File: src/rtl/discus_loader_if.sv
// Command and response byte streams between a host and discus_loader.
interface discus_loader_if;
  logic [7:0] cmd_data;
  logic       cmd_valid;
  logic       cmd_ready;
  logic [7:0] rsp_data;
  logic       rsp_valid;
  logic       rsp_ready;

  modport master (
    output cmd_data, cmd_valid, rsp_ready,
    input  cmd_ready, rsp_data, rsp_valid
  );

  modport slave (
    input  cmd_data, cmd_valid, rsp_ready,
    output cmd_ready, rsp_data, rsp_valid
  );
endinterface

File: src/rtl/discus_loader.sv
// Byte-command loader: sets an address, writes data/program memory, reads data memory, holds the CPU in reset.
// Optional macro DISCUS_LOADER_ACK_EN adds 0xA5 acknowledges (and 0xEE for unknown opcodes).
module discus_loader #(
  parameter logic        CPU_RST_INIT = 1'b1,
  parameter int unsigned READ_LAT     = 2
) (
  input  logic                  memclk,
  input  logic                  reset,
  discus_loader_if.slave        bus,
  output logic [7:0]            o_snoopa,
  output logic [7:0]            o_snoopd,
  output logic                  o_snoopm,
  output logic                  o_snoopp,
  input  logic [7:0]            i_snoopq,
  output logic                  o_cpu_reset
);

  localparam logic [7:0] OP_SETADDR = 8'h01;
  localparam logic [7:0] OP_WMEM    = 8'h02;
  localparam logic [7:0] OP_WPRG    = 8'h03;
  localparam logic [7:0] OP_RMEM    = 8'h04;
  localparam logic [7:0] OP_HALT    = 8'h05;
  localparam logic [7:0] OP_RUN     = 8'h06;

  // Counter counts down to zero; capture happens on the edge that sees zero.
  localparam logic [2:0] LAT_LOAD = 3'(READ_LAT - 1);

`ifdef DISCUS_LOADER_ACK_EN
  localparam logic [7:0] RSP_ACK  = 8'hA5;
  localparam logic [7:0] RSP_NACK = 8'hEE;
`endif

  typedef enum logic [2:0] {
    S_IDLE,
    S_ARG,
    S_STROBE,
    S_RWAIT,
    S_RSP
  } state_e;

  state_e     r_state;
  state_e     w_state_nx;
  logic [7:0] r_op;
  logic [7:0] w_op_nx;
  logic [7:0] r_addr;
  logic [7:0] w_addr_nx;
  logic [7:0] r_snoopd;
  logic [7:0] w_snoopd_nx;
  logic       r_snoopm;
  logic       w_snoopm_nx;
  logic       r_snoopp;
  logic       w_snoopp_nx;
  logic [7:0] r_rsp_data;
  logic [7:0] w_rsp_data_nx;
  logic       r_rsp_valid;
  logic       w_rsp_valid_nx;
  logic [2:0] r_cnt;
  logic [2:0] w_cnt_nx;
  logic       r_cpu_reset;
  logic       w_cpu_reset_nx;
  logic       r_cmd_ready;
  logic       w_cmd_ready_nx;
  logic       w_cmd_fire;

  assign w_cmd_fire = bus.cmd_valid && r_cmd_ready;

  always_ff @(posedge memclk) begin
    if (reset) begin
      r_state     <= S_IDLE;
      r_op        <= '0;
      r_addr      <= '0;
      r_snoopd    <= '0;
      r_snoopm    <= 1'b0;
      r_snoopp    <= 1'b0;
      r_rsp_data  <= '0;
      r_rsp_valid <= 1'b0;
      r_cnt       <= '0;
      r_cpu_reset <= CPU_RST_INIT;
      r_cmd_ready <= 1'b0;
    end else begin
      r_state     <= w_state_nx;
      r_op        <= w_op_nx;
      r_addr      <= w_addr_nx;
      r_snoopd    <= w_snoopd_nx;
      r_snoopm    <= w_snoopm_nx;
      r_snoopp    <= w_snoopp_nx;
      r_rsp_data  <= w_rsp_data_nx;
      r_rsp_valid <= w_rsp_valid_nx;
      r_cnt       <= w_cnt_nx;
      r_cpu_reset <= w_cpu_reset_nx;
      r_cmd_ready <= w_cmd_ready_nx;
    end
  end

  always_comb begin
    w_state_nx     = r_state;
    w_op_nx        = r_op;
    w_addr_nx      = r_addr;
    w_snoopd_nx    = r_snoopd;
    w_snoopm_nx    = 1'b0;
    w_snoopp_nx    = 1'b0;
    w_rsp_data_nx  = r_rsp_data;
    w_rsp_valid_nx = r_rsp_valid;
    w_cnt_nx       = r_cnt;
    w_cpu_reset_nx = r_cpu_reset;

    unique case (r_state)
      S_IDLE: begin
        if (w_cmd_fire) begin
          w_op_nx = bus.cmd_data;
          case (bus.cmd_data)
            OP_SETADDR, OP_WMEM, OP_WPRG: w_state_nx = S_ARG;
            OP_RMEM: begin
              w_cnt_nx   = LAT_LOAD;
              w_state_nx = S_RWAIT;
            end
            OP_HALT: begin
              w_cpu_reset_nx = 1'b1;
`ifdef DISCUS_LOADER_ACK_EN
              w_rsp_data_nx  = RSP_ACK;
              w_rsp_valid_nx = 1'b1;
              w_state_nx     = S_RSP;
`endif
            end
            OP_RUN: begin
              w_cpu_reset_nx = 1'b0;
`ifdef DISCUS_LOADER_ACK_EN
              w_rsp_data_nx  = RSP_ACK;
              w_rsp_valid_nx = 1'b1;
              w_state_nx     = S_RSP;
`endif
            end
            default: begin
`ifdef DISCUS_LOADER_ACK_EN
              w_rsp_data_nx  = RSP_NACK;
              w_rsp_valid_nx = 1'b1;
              w_state_nx     = S_RSP;
`endif
            end
          endcase
        end
      end

      S_ARG: begin
        if (w_cmd_fire) begin
          if (r_op == OP_SETADDR) begin
            w_addr_nx  = bus.cmd_data;
            w_state_nx = S_IDLE;
`ifdef DISCUS_LOADER_ACK_EN
            w_rsp_data_nx  = RSP_ACK;
            w_rsp_valid_nx = 1'b1;
            w_state_nx     = S_RSP;
`endif
          end else begin
            // Only WMEM/WPRG reach here, so exactly one strobe is raised.
            w_snoopd_nx = bus.cmd_data;
            w_snoopm_nx = (r_op == OP_WMEM);
            w_snoopp_nx = (r_op != OP_WMEM);
            w_state_nx  = S_STROBE;
          end
        end
      end

      S_STROBE: begin
        w_addr_nx  = r_addr + 8'd1;
        w_state_nx = S_IDLE;
`ifdef DISCUS_LOADER_ACK_EN
        w_rsp_data_nx  = RSP_ACK;
        w_rsp_valid_nx = 1'b1;
        w_state_nx     = S_RSP;
`endif
      end

      S_RWAIT: begin
        if (r_cnt == 3'd0) begin
          w_rsp_data_nx  = i_snoopq;
          w_rsp_valid_nx = 1'b1;
          w_addr_nx      = r_addr + 8'd1;
          w_state_nx     = S_RSP;
        end else begin
          w_cnt_nx = r_cnt - 3'd1;
        end
      end

      S_RSP: begin
        if (bus.rsp_ready) begin
          w_rsp_valid_nx = 1'b0;
          w_state_nx     = S_IDLE;
        end
      end

      default: w_state_nx = S_IDLE;
    endcase

    w_cmd_ready_nx = (w_state_nx == S_IDLE) || (w_state_nx == S_ARG);
  end

  assign bus.cmd_ready = r_cmd_ready;
  assign bus.rsp_data  = r_rsp_data;
  assign bus.rsp_valid = r_rsp_valid;
  assign o_snoopa      = r_addr;
  assign o_snoopd      = r_snoopd;
  assign o_snoopm      = r_snoopm;
  assign o_snoopp      = r_snoopp;
  assign o_cpu_reset   = r_cpu_reset;

endmodule

File: src/flat_wrapper.sv
// flat-port wrapper written by rule: the top's interface ports become plain ports
module discus_loader_flat 
#(
  parameter logic        CPU_RST_INIT = 1'b1,
  parameter int unsigned READ_LAT     = 2
)
  (memclk, reset, o_snoopa, o_snoopd, o_snoopm, o_snoopp, i_snoopq, o_cpu_reset, bus_cmd_data, bus_cmd_valid, bus_rsp_ready, bus_cmd_ready, bus_rsp_data, bus_rsp_valid);
  discus_loader_if bus_i ();
  input  logic memclk;
  input  logic reset;
  output logic [7:0] o_snoopa;
  output logic [7:0] o_snoopd;
  output logic o_snoopm;
  output logic o_snoopp;
  input  logic [7:0] i_snoopq;
  output logic o_cpu_reset;
  input wire logic [$bits(bus_i.cmd_data)-1:0] bus_cmd_data;
  input wire logic [$bits(bus_i.cmd_valid)-1:0] bus_cmd_valid;
  input wire logic [$bits(bus_i.rsp_ready)-1:0] bus_rsp_ready;
  output wire logic [$bits(bus_i.cmd_ready)-1:0] bus_cmd_ready;
  output wire logic [$bits(bus_i.rsp_data)-1:0] bus_rsp_data;
  output wire logic [$bits(bus_i.rsp_valid)-1:0] bus_rsp_valid;
  assign bus_i.cmd_data = bus_cmd_data;
  assign bus_i.cmd_valid = bus_cmd_valid;
  assign bus_i.rsp_ready = bus_rsp_ready;
  assign bus_cmd_ready = bus_i.cmd_ready;
  assign bus_rsp_data = bus_i.rsp_data;
  assign bus_rsp_valid = bus_i.rsp_valid;
  discus_loader #(.CPU_RST_INIT(CPU_RST_INIT), .READ_LAT(READ_LAT)) u_core (.memclk(memclk), .reset(reset), .bus(bus_i), .o_snoopa(o_snoopa), .o_snoopd(o_snoopd), .o_snoopm(o_snoopm), .o_snoopp(o_snoopp), .i_snoopq(i_snoopq), .o_cpu_reset(o_cpu_reset));
endmodule
File: config.mk
export PLATFORM = asap7
export DESIGN_NAME = discus_loader_flat
export DESIGN_NICKNAME = d
export VERILOG_FILES = /design/src/rtl/discus_loader_if.sv /design/src/rtl/discus_loader.sv /design/src/flat_wrapper.sv
export SDC_FILE = /design/constraint.sdc
export NUM_CORES = 1
export LEC_CHECK = 0
export BUFFER_PORTS_ARGS = -buffer_cell BUFx2_ASAP7_75t_R
export CAP_MARGIN = 20
export CORE_MARGIN = 2
export CORE_UTILIZATION = 50
export CORNER = TC
export CTS_BUF_LIST = BUFx16f_ASAP7_75t_R
export CTS_CLUSTER_SIZE = 25
export DETAILED_ROUTE_END_ITERATION = 10
export GPL_TIMING_DRIVEN = 0
export PLACE_DENSITY = 0.82
export SYNTH_ARGS = -nofsm -noshare
export SYNTH_HDL_FRONTEND = slang
export SYNTH_SLANG_ARGS = --single-unit
File: constraint.sdc
# times in ps, capacitances in fF
create_clock -name memclk -period 260 [get_ports memclk]
set_input_delay 39 -clock memclk [delete_from_list [all_inputs] [get_ports memclk]]
set_output_delay 39 -clock memclk [all_outputs]
set_load 5 [all_outputs]
==> results of run 1 <==
## per-layer routing
layer,share of wire,vias up,track usage
M7,0,-,0
M6,0,0,0
M5,0.033,0,0.01722
M4,0.14,26,0.02600
M3,0.46,213,0.1137
M2,0.36,1273,0.1358
M1,-,983,-
## worst paths after layout
kind                        startpoint                    to  slack (ps)  cells past startpoint
setup / recovery     u_core.r_state[1]       u_core.r_cnt[0]          -3                      6
hold / removal           bus_rsp_ready     u_core.r_state[2]          29                      3
setup reg to reg     u_core.r_state[1]       u_core.r_cnt[0]          -3                      6
hold reg to reg   u_core.bus.rsp_valid  u_core.bus.rsp_valid          60                      1
## cell usage in the layout (no fill, tap or decap), types with 3 or more instances in the layout
cell,n
BUFx6f,6
NOR2x1,11
OA211x2,29
AND3x1,10
BUFx16f,5
AO21x1,9
INVx1,40
AND2x2,5
BUFx3,15
AOI21x1,3
AND4x1,4
OR4x1,5
NAND2x1,25
OR5x1,3
BUFx2,52
AO32x1,4
NAND2x2,4
DFFHQNx1,41
OR3x1,13
## cell families after synthesis
family,count (synthesis),share of synthesized area
and+or+nand+nor,89,0.2718
AOI/OAI and AO/OA,56,0.2192
DFF,43,0.4072
buffers and inverters,54,0.1018
## sequential cells by signal (all words and copies together), names as in the netlist, 3 cells and up
signal and count:
u_core.bus.rsp_data 8, u_core.o_snoopa 8, u_core.o_snoopd 8, u_core.r_op 8
u_core.r_cnt 3, u_core.r_state 3
## power by group through the flow
stage	clock [mW]	combinational [mW]	sequential, mW
floorplan	0	0.0159	0.208
global placement	0	0.0257	0.208
detailed placement	0	0.0260	0.208
CTS	0.232	0.0275	0.204
global route	0.239	0.0294	0.203
finish	0.231	0.0282	0.203
## timing repair
item | CTS | global route
resized for setup | 7 | 13
endpoints found under the hold margin | 0 | 0
pin swaps | 4 | 10
setup buffers | 8 | 10
endpoints found under the setup margin | 25 | 23
## layout make-up
cell class	instances	area [um^2]
Buffer	10	1.254
Clock inverter	3	0.5395
Sequential cell	43	12.57
Fill cell	288	18.39
Tap cell	56	1.633
Clock buffer	5	1.604
Multi-Input combinational cell	145	15.44
Inverter	43	1.997
Timing Repair Buffer	66	5.365
## worst max-delay path, delay by kind of cell, from the launching register on
kind	cells	cell delay, ps
AOI/OAI and AO/OA	1	31
buffers and inverters	1	25
DFF	1	69
and+or+nand+nor	4	125
==> results.cfg, run 1 <==
[pwr]
seq_power_share = 0.439
clock_power_share = 0.500
net-switching-power_mw = 0.1074
power.density_cell_area_nw_per_um2 = 11460
leakagePower_nw = 43.58
intPower_mw = 0.3554
power.ir.vdd_worst_uv = 4757
combinationalPowerShare = 0.061
fin_total_pwr_mw = 0.4629
power.switching_fraction = 0.2320

[cts]
cts-root-to-sink-buffers = 2
clock-sinks = 43
htree_num_levels = 2
tritoncts = built
worst_setup_hold_path_clk_slew_ps = 12
insertion_delay_ps = 42
cts_made_buffers = 5
cts.hold.buffers_added = 0
cts_root_buffer = BUFx16f

[floorplanning]
die_h_um = 11.85
dieArea_um2 = 140.4
die_w_um = 11.85
num_io_pins = 49
floorplan.initialDensity = 0.5238
rows = 28
core_um2 = 58.79

[yosys]
synthTopCellsByArea = DFFHQNx1, OA211x2, NAND2x1
synthTopCellsByCount = DFFHQNx1, INVx1, NAND2x1, OA211x2, OR3x1
area_fraction_of_the_dominant_cell_type_after_synthesis = 0.4072
synth.yosys.seq_area_share = 0.4072
ys_seq_elements = 43
asyncSetResetFlopFracSynth = 0
synth.net_count = 262
synth.distinct_cells = 32
syn_inst = 242
syn-cell-area_um2 = 30.79
post_synth.cell_area_avg_um2 = 0.1272
top_cell_type_by_total_area_after_synthesis = DFFHQNx1
yosysWarnings = 1
yosysMostFrequentCell = DFFHQNx1
most_common_flop_cell_mapped_by_yosys = DFFHQNx1

[worst_hold_path]
hold_path.class = in -> reg

[timing]
tightestPinTransition_ps = 81.06
hold_slack_ps = 28.58
final_hold_viol_count = 0
fin_tns_setup_ps = -5.143
grt_setup_unrepaired = true
maxSlewViolCount = 0
final_period_demand_of_the_worst_path_ps = 262.6
fmaxAchievable_mhz = 3808
fin_crit_sh = 1.010
finalWorstSetupSlack_ps = -2.591
setup_viol = 2
skew_ps = 2.844
maxSlewHeadroom = 0.7467

[cells_and_area]
stdcell_count = 371
number_of_antenna_diodes = 0
utilization = 0.6873
layout-area-overhead-vs-synth_pct = 31.20
drive_above_1_share = 0.4381
final_design_area_no_fill_um2 = 40.40
final_nets = 334

[drt]
total_wirelength_um = 700
via_count_of_the_routed_design = 2495
wl_per_cell_um = 1.887
routed_via_density = 6.725
dr.first_iter.drc_count = 84
detail_route.first_pass.iterations = 2
routed-wl-m3_um = 322
post-route-drc-count = 0
m4RoutedLength_um = 101
postRouteAntennaNets = 0
drt-m2-wl_um = 253

[outcome]
violations_in_the_final_reports = negative setup slack
status = finished, violations left

[placement]
gp_congestion = 0.5172
port_buffers = 48
worst_slack_at_placement_ps = -31.61
detailed_place.area_um2 = 35.93
place.detailed.hpwl_um = 515.8
cells_after_dpl = 346

[worst_setup_path]
crit_path_top_delay_cell = DFFHQNx2
worstPathArrival_ps = 293
timing.critical_path.from_type = flop
cp_cell_sequence = BUFx6f > NAND2x2 > OR4x1 > OR5x1 > NAND2x1 > OA211x2
crit_path_max_fanout = 4
cp-end-kind = flop
timing.critical_path.required_ps = 290
worst-setup-path-type = reg -> reg
cpPeakStageDelay_ps = 69

[run]
max_cap_violations = 0

[global_routing]
grt_pass1_wl_mm = 1.096
vias_in_the_first_global_route = 2225
grt_start_max_net_pins = 18
globalRouteOverflowTotal = 0
global_route.usage.total = 0.06001
Power figures use the tool's default switching activity.
==> inputs of run 2 (changes only) <==
--- a/config.mk
+++ b/config.mk
@@ -18,3 +18,4 @@
 export SYNTH_ARGS = -nofsm -noshare
 export SYNTH_HDL_FRONTEND = slang
 export SYNTH_SLANG_ARGS = --single-unit
+export TNS_END_PERCENT = 10
==> run 2 against run 1 <==
  * The flow still finishes with violations (negative setup slack)
  * Global-route usage down 0.055 points
  * Maximum frequency down 0.71%
  * Hold slack worse by 0.48 ps
  * First-iteration DRC count down 13%
  * Final cell count up 0.27%
  * Sequential power about the same
  * Non-clock buffer count up 1
  * Die area unchanged
  * Critical path depth unchanged
==> results.cfg, run 2 (synthesis gave the netlist of run 1 again) <==
[outcome]
status = finished, violations left
violations_in_the_final_reports = negative setup slack

[worst_setup_path]
worst-setup-path-type = reg -> reg
worstPathBufferInverterCount = 1
crit_path_max_fanout = 4
cp_cell_sequence = BUFx6f > NAND2x2 > OR4x1 > OR5x1 > NAND2x1 > OA211x2
timing.critical_path.from_type = flop
worstPathArrival_ps = 295
path_delay_family = simple AND/OR/NAND/NOR gates
cp-end-kind = flop
crit_path_top_delay_cell = DFFHQNx2
cpPeakStageDelay_ps = 68
timing.critical_path.required_ps = 290

[cts]
cts_made_buffers = 5
cts_root_buffer = BUFx16f
clock-sinks = 43
tritoncts = built
cts.hold.buffers_added = 0
insertion_delay_ps = 41
htree_num_levels = 2
cts-root-to-sink-buffers = 2
worst_setup_hold_path_clk_slew_ps = 13

[placement]
place.detailed.hpwl_um = 515.8
port_buffers = 48
cells_after_dpl = 346
worst_slack_at_placement_ps = -31.61
gp_congestion = 0.5172

[cells_and_area]
final_nets = 335
layout-area-overhead-vs-synth_pct = 30.35
drive_above_1_share = 0.4304
layout_common_cells = BUFx2, DFFHQNx1, INVx1
number_of_antenna_diodes = 0
stdcell_count = 372
fillCellCount = 298
mostFrequentLayoutCell = BUFx2

[floorplanning]
num_io_pins = 49
core_um2 = 58.79
floorplan.initialDensity = 0.5238
rows = 28
die_w_um = 11.85
die_h_um = 11.85
dieArea_um2 = 140.4

[timing]
final_period_demand_of_the_worst_path_ps = 264.5
fmaxAchievable_mhz = 3781
maxSlewHeadroom = 0.7544
skew_ps = 2.881
fin_crit_sh = 1.017
setup_viol = 3
finalWorstSetupSlack_ps = -4.463
maxSlewViolCount = 0
tightestPinTransition_ps = 78.61
final_hold_viol_count = 0
grt_setup_unrepaired = true

[drt]
post-route-drc-count = 0
total_wirelength_um = 703
routed_via_density = 6.785
postRouteAntennaNets = 0
via_count_of_the_routed_design = 2524
dr.first_iter.drc_count = 73
wl_per_cell_um = 1.890
detail_route.first_pass.iterations = 4

[global_routing]
globalRouteOverflowTotal = 0
global_route.usage.total = 0.05945
grt_pass1_wl_mm = 1.084
grt_start_max_net_pins = 18
vias_in_the_first_global_route = 2196

[pwr]
power.density_cell_area_nw_per_um2 = 11500
leakagePower_nw = 43.07
power.ir.vdd_worst_uv = 4891
fin_total_pwr_mw = 0.4615

[run]
max_cap_violations = 0

[worst_hold_path]
hold_path.class = in -> reg
-- run 2: stage by stage --
stage	setup TNS [ps]	utilization	hold slack, ps	area [um^2]
6_report	-6.263	0.6828	28.10	40.14
5_1_grt	-77.98	0.6828	27.88	40.14
4_1_cts	-27.37	0.6515	27.96	38.30
3_5_place_dp	-248.0	0.6111	59.05	35.93
3_3_place_gp	-231.3	0.6111	58.70	35.93
2_1_floorplan	-12.12	-	51.66	30.79
-- run 2: tightest hold or removal path: cells and delay by family --
| kind | cells | cell delay (ps) |
|---|---|---|
| buffers and inverters | 1 | 15 |
| AND/OR/NAND/NOR | 1 | 8 |
| AO/OA/AOI/OAI | 1 | 19 |
-- run 2: final timing paths --
| check | start | to | slack [ps] | depth (start not counted) |
|---|---|---|---|---|
| hold reg to reg | u_core.bus.rsp_valid | u_core.bus.rsp_valid | 59 | 1 |
| setup reg to reg | u_core.r_state[1] | u_core.r_cnt[0] | -4 | 6 |
| hold / removal | bus_rsp_ready | u_core.r_state[2] | 28 | 3 |
| setup / recovery | u_core.r_state[1] | u_core.r_cnt[0] | -4 | 6 |
-- run 2: area by class of cell --
cell class	instances	area, um^2	area share
timing repair buffer	67	5.336	0.1329
clock inverter	3	0.5395	0.01344
clock buffer	5	1.604	0.03996
multi-input combinational	145	15.27	0.3803
tap	56	1.633	0.04068
inverter	43	1.997	0.04976
buffer	10	1.196	0.02979
sequential	43	12.57	0.3131
-- run 2: routing by layer --
metal / share of wire / wire length, um / vias to the layer above / global-route usage
M7: 0 / 0 / - / 0
M4: 0.13 / 93 / 30 / 0.02600
M5: 0.034 / 24 / 0 / 0.01722
M3: 0.46 / 321 / 197 / 0.1117
M6: 0 / 0 / 0 / 0
M2: 0.37 / 263 / 1312 / 0.1353
M1: - / - / 985 / -
-- run 2: report_power, final --
part           internal, mW  switching (mW)  leakage (nW)  total [mW]
logic                0.0122          0.0146          30.5      0.0269
registers             0.201         0.00253          9.56       0.203
clock network         0.141          0.0901          2.98       0.231
-- run 2: repair_timing --
| action | 4_1_cts | 5_1_grt |
|---|---|---|
| setup buffers | 2 | 17 |
| resized for setup | 5 | 8 |
| endpoints found under the setup margin | 25 | 27 |
| pin swaps | 2 | 11 |
==> inputs of run 3 (changes only) <==
--- a/config.mk
+++ b/config.mk
@@ -8,13 +8,13 @@
 export BUFFER_PORTS_ARGS = -buffer_cell BUFx2_ASAP7_75t_R
 export CAP_MARGIN = 20
 export CORE_MARGIN = 2
-export CORE_UTILIZATION = 50
+export CORE_UTILIZATION = 37
 export CORNER = TC
 export CTS_BUF_LIST = BUFx16f_ASAP7_75t_R
 export CTS_CLUSTER_SIZE = 25
 export DETAILED_ROUTE_END_ITERATION = 10
 export GPL_TIMING_DRIVEN = 0
-export PLACE_DENSITY = 0.82
+export PLACE_DENSITY = 0.65
 export SYNTH_ARGS = -nofsm -noshare
 export SYNTH_HDL_FRONTEND = slang
 export SYNTH_SLANG_ARGS = --single-unit
==> run 3 against run 2 <==
  * The run still ends with negative setup slack unresolved
  * Clock skew grew 0.35 ps
  * Global-route usage shrank 0.95 points
  * Flip-flop and latch count is the same
  * Total power is 4.2% lower
  * Design area shrank 1.5%
  * Die area rose by 23%
  * Count of clock-buffer cells in the layout unchanged
  * Critical path depth rose by 2
  * Maximum frequency is 1.5% higher
  * Via count fell by 2.6%
  * Setup slack better by 3.9 ps
  * Largest cell class unchanged
==> results.cfg, run 3 (synthesis gave the netlist of run 1 again) <==
[drt]
postRouteAntennaNets = 0
post-route-drc-count = 0
routed_via_density = 6.468
total_wirelength_um = 730
wl_per_cell_um = 1.921
dr.first_iter.drc_count = 82
detail_route.first_pass.iterations = 4
via_count_of_the_routed_design = 2458

[cells_and_area]
mostFrequentLayoutCell = BUFx2
layout-area-overhead-vs-synth_pct = 28.46
multiInputGateArea_um2 = 15.13
ff_latch_area_um2 = 12.55
fillCellCount = 417
layout_common_cells = BUFx2, INVx1, DFFHQNx1
drive_above_1_share = 0.4108
number_of_antenna_diodes = 0
final_nets = 333
stdcell_count = 380

[timing]
final_hold_viol_count = 0
fin_crit_sh = 1.002
hold_slack_ps = 29.48
fmaxAchievable_mhz = 3837
tightestPinTransition_ps = 79.35
maxSlewViolCount = 0
fin_tns_setup_ps = -0.6120
grt_setup_unrepaired = true
finalWorstSetupSlack_ps = -0.5970
maxSlewHeadroom = 0.7520
skew_ps = 3.236
setup_viol = 2
final_period_demand_of_the_worst_path_ps = 260.6

[worst_setup_path]
worst_setup_path_startpoint = u_core.r_state[2]
worstPathArrival_ps = 290
timing.critical_path.from_type = flop
worstReg2RegEnd = u_core.o_snoopp
r2r-start = u_core.r_state[2]
crit_end = u_core.o_snoopp
cp-end-kind = flop
worst-setup-path-type = reg -> reg
r2r.worst_path.cells = 8
worst-r2r-setup-slack_ps = -0.6
crit_path_max_fanout = 10
timing.critical_path.required_ps = 289

[placement]
place.detailed.hpwl_um = 552.8
cells_after_dpl = 356
gp_congestion = 0.5211
worst_slack_at_placement_ps = -34.56
port_buffers = 48

[pwr]
power.ir.vdd_worst_uv = 3735
leakagePower_nw = 41.54
power.density_cell_area_nw_per_um2 = 11180
fin_total_pwr_mw = 0.4423

[global_routing]
global_route.usage.total = 0.04999
vias_in_the_first_global_route = 2220
globalRouteOverflowTotal = 0
grt_pass1_wl_mm = 1.144
grt_start_max_net_pins = 18

[floorplanning]
floorplan.initialDensity = 0.3832
num_io_pins = 49
dieArea_um2 = 172.2
core_um2 = 80.35
die_h_um = 13.12
rows = 33
die_w_um = 13.12

[worst_hold_path]
hold_path.class = in -> reg
min_from = bus_rsp_ready

[outcome]
status = finished, violations left
violations_in_the_final_reports = negative setup slack

[run]
max_cap_violations = 0

[cts]
cts_made_buffers = 5
cts-root-to-sink-buffers = 2
cts_root_buffer = BUFx16f
insertion_delay_ps = 42
tritoncts = built
worst_setup_hold_path_clk_slew_ps = 11
htree_num_levels = 2
cts.hold.buffers_added = 0
clock-sinks = 43
## run 3: cell count changes in the layout (fill, tap and decap cells not counted), sizes merged
cell / change
BUF: -2
INV: +1
CKINVDC: -1
## run 3: area by class of cell
| class | instances | share of cell area |
|---|---|---|
| plain buffers | 10 | 0.02801 |
| clock buffers | 5 | 0.04055 |
| clock inverters | 3 | 0.003686 |
| inverters | 43 | 0.05013 |
| multi-input cells | 145 | 0.3826 |
| flip-flops and latches | 43 | 0.3174 |
| well taps | 66 | 0.04865 |
| repair buffers | 65 | 0.1290 |
## run 3: repair_timing
action,in CTS,in global routing
pin swaps,8,5
endpoints found under the setup margin,25,19
resized for setup,3,2
setup buffers,8,9
## run 3: layer usage
metal | part of all wire | wire length (um) | global-route usage
M2 | 0.42 | 310 | 0.1160
M3 | 0.46 | 334 | 0.09181
M4 | 0.095 | 69 | 0.02384
M5 | 0.023 | 17 | 0.01198
M6 | 0 | 0 | 0
M7 | 0 | 0 | 0
## run 3: power by group
group	internal (mW)	switching (mW)
Sequential	0.201	0.00249
Combinational	0.0121	0.0145
Clock	0.135	0.0769
## run 3: metrics by stage
stage | utilization | area [um^2]
floorplan | - | 30.79
global placement | 0.4507 | 36.22
detailed placement | 0.4507 | 36.22
CTS | 0.4821 | 38.74
global route | 0.4923 | 39.56
finish | 0.4923 | 39.56
## run 3: worst min-delay path by stage
stage / to / depth (start not counted)
floorplan: u_core.o_snoopa[5] / 2
global route: u_core.r_state[2] / 3
CTS: u_core.r_state[2] / 3
global placement: u_core.bus.rsp_valid / 1
detailed placement: u_core.bus.rsp_valid / 1
finish: u_core.r_state[2] / 3
## run 3: critical path, cell delays in order (launching register included)
cell and delay, ps:
DFFHQNx1 52, BUFx6f 24, INVx5 11, OR3x1 33, OR4x1 44, BUFx6f 23
BUFx12f 19, OR3x1 31, INVx2 8
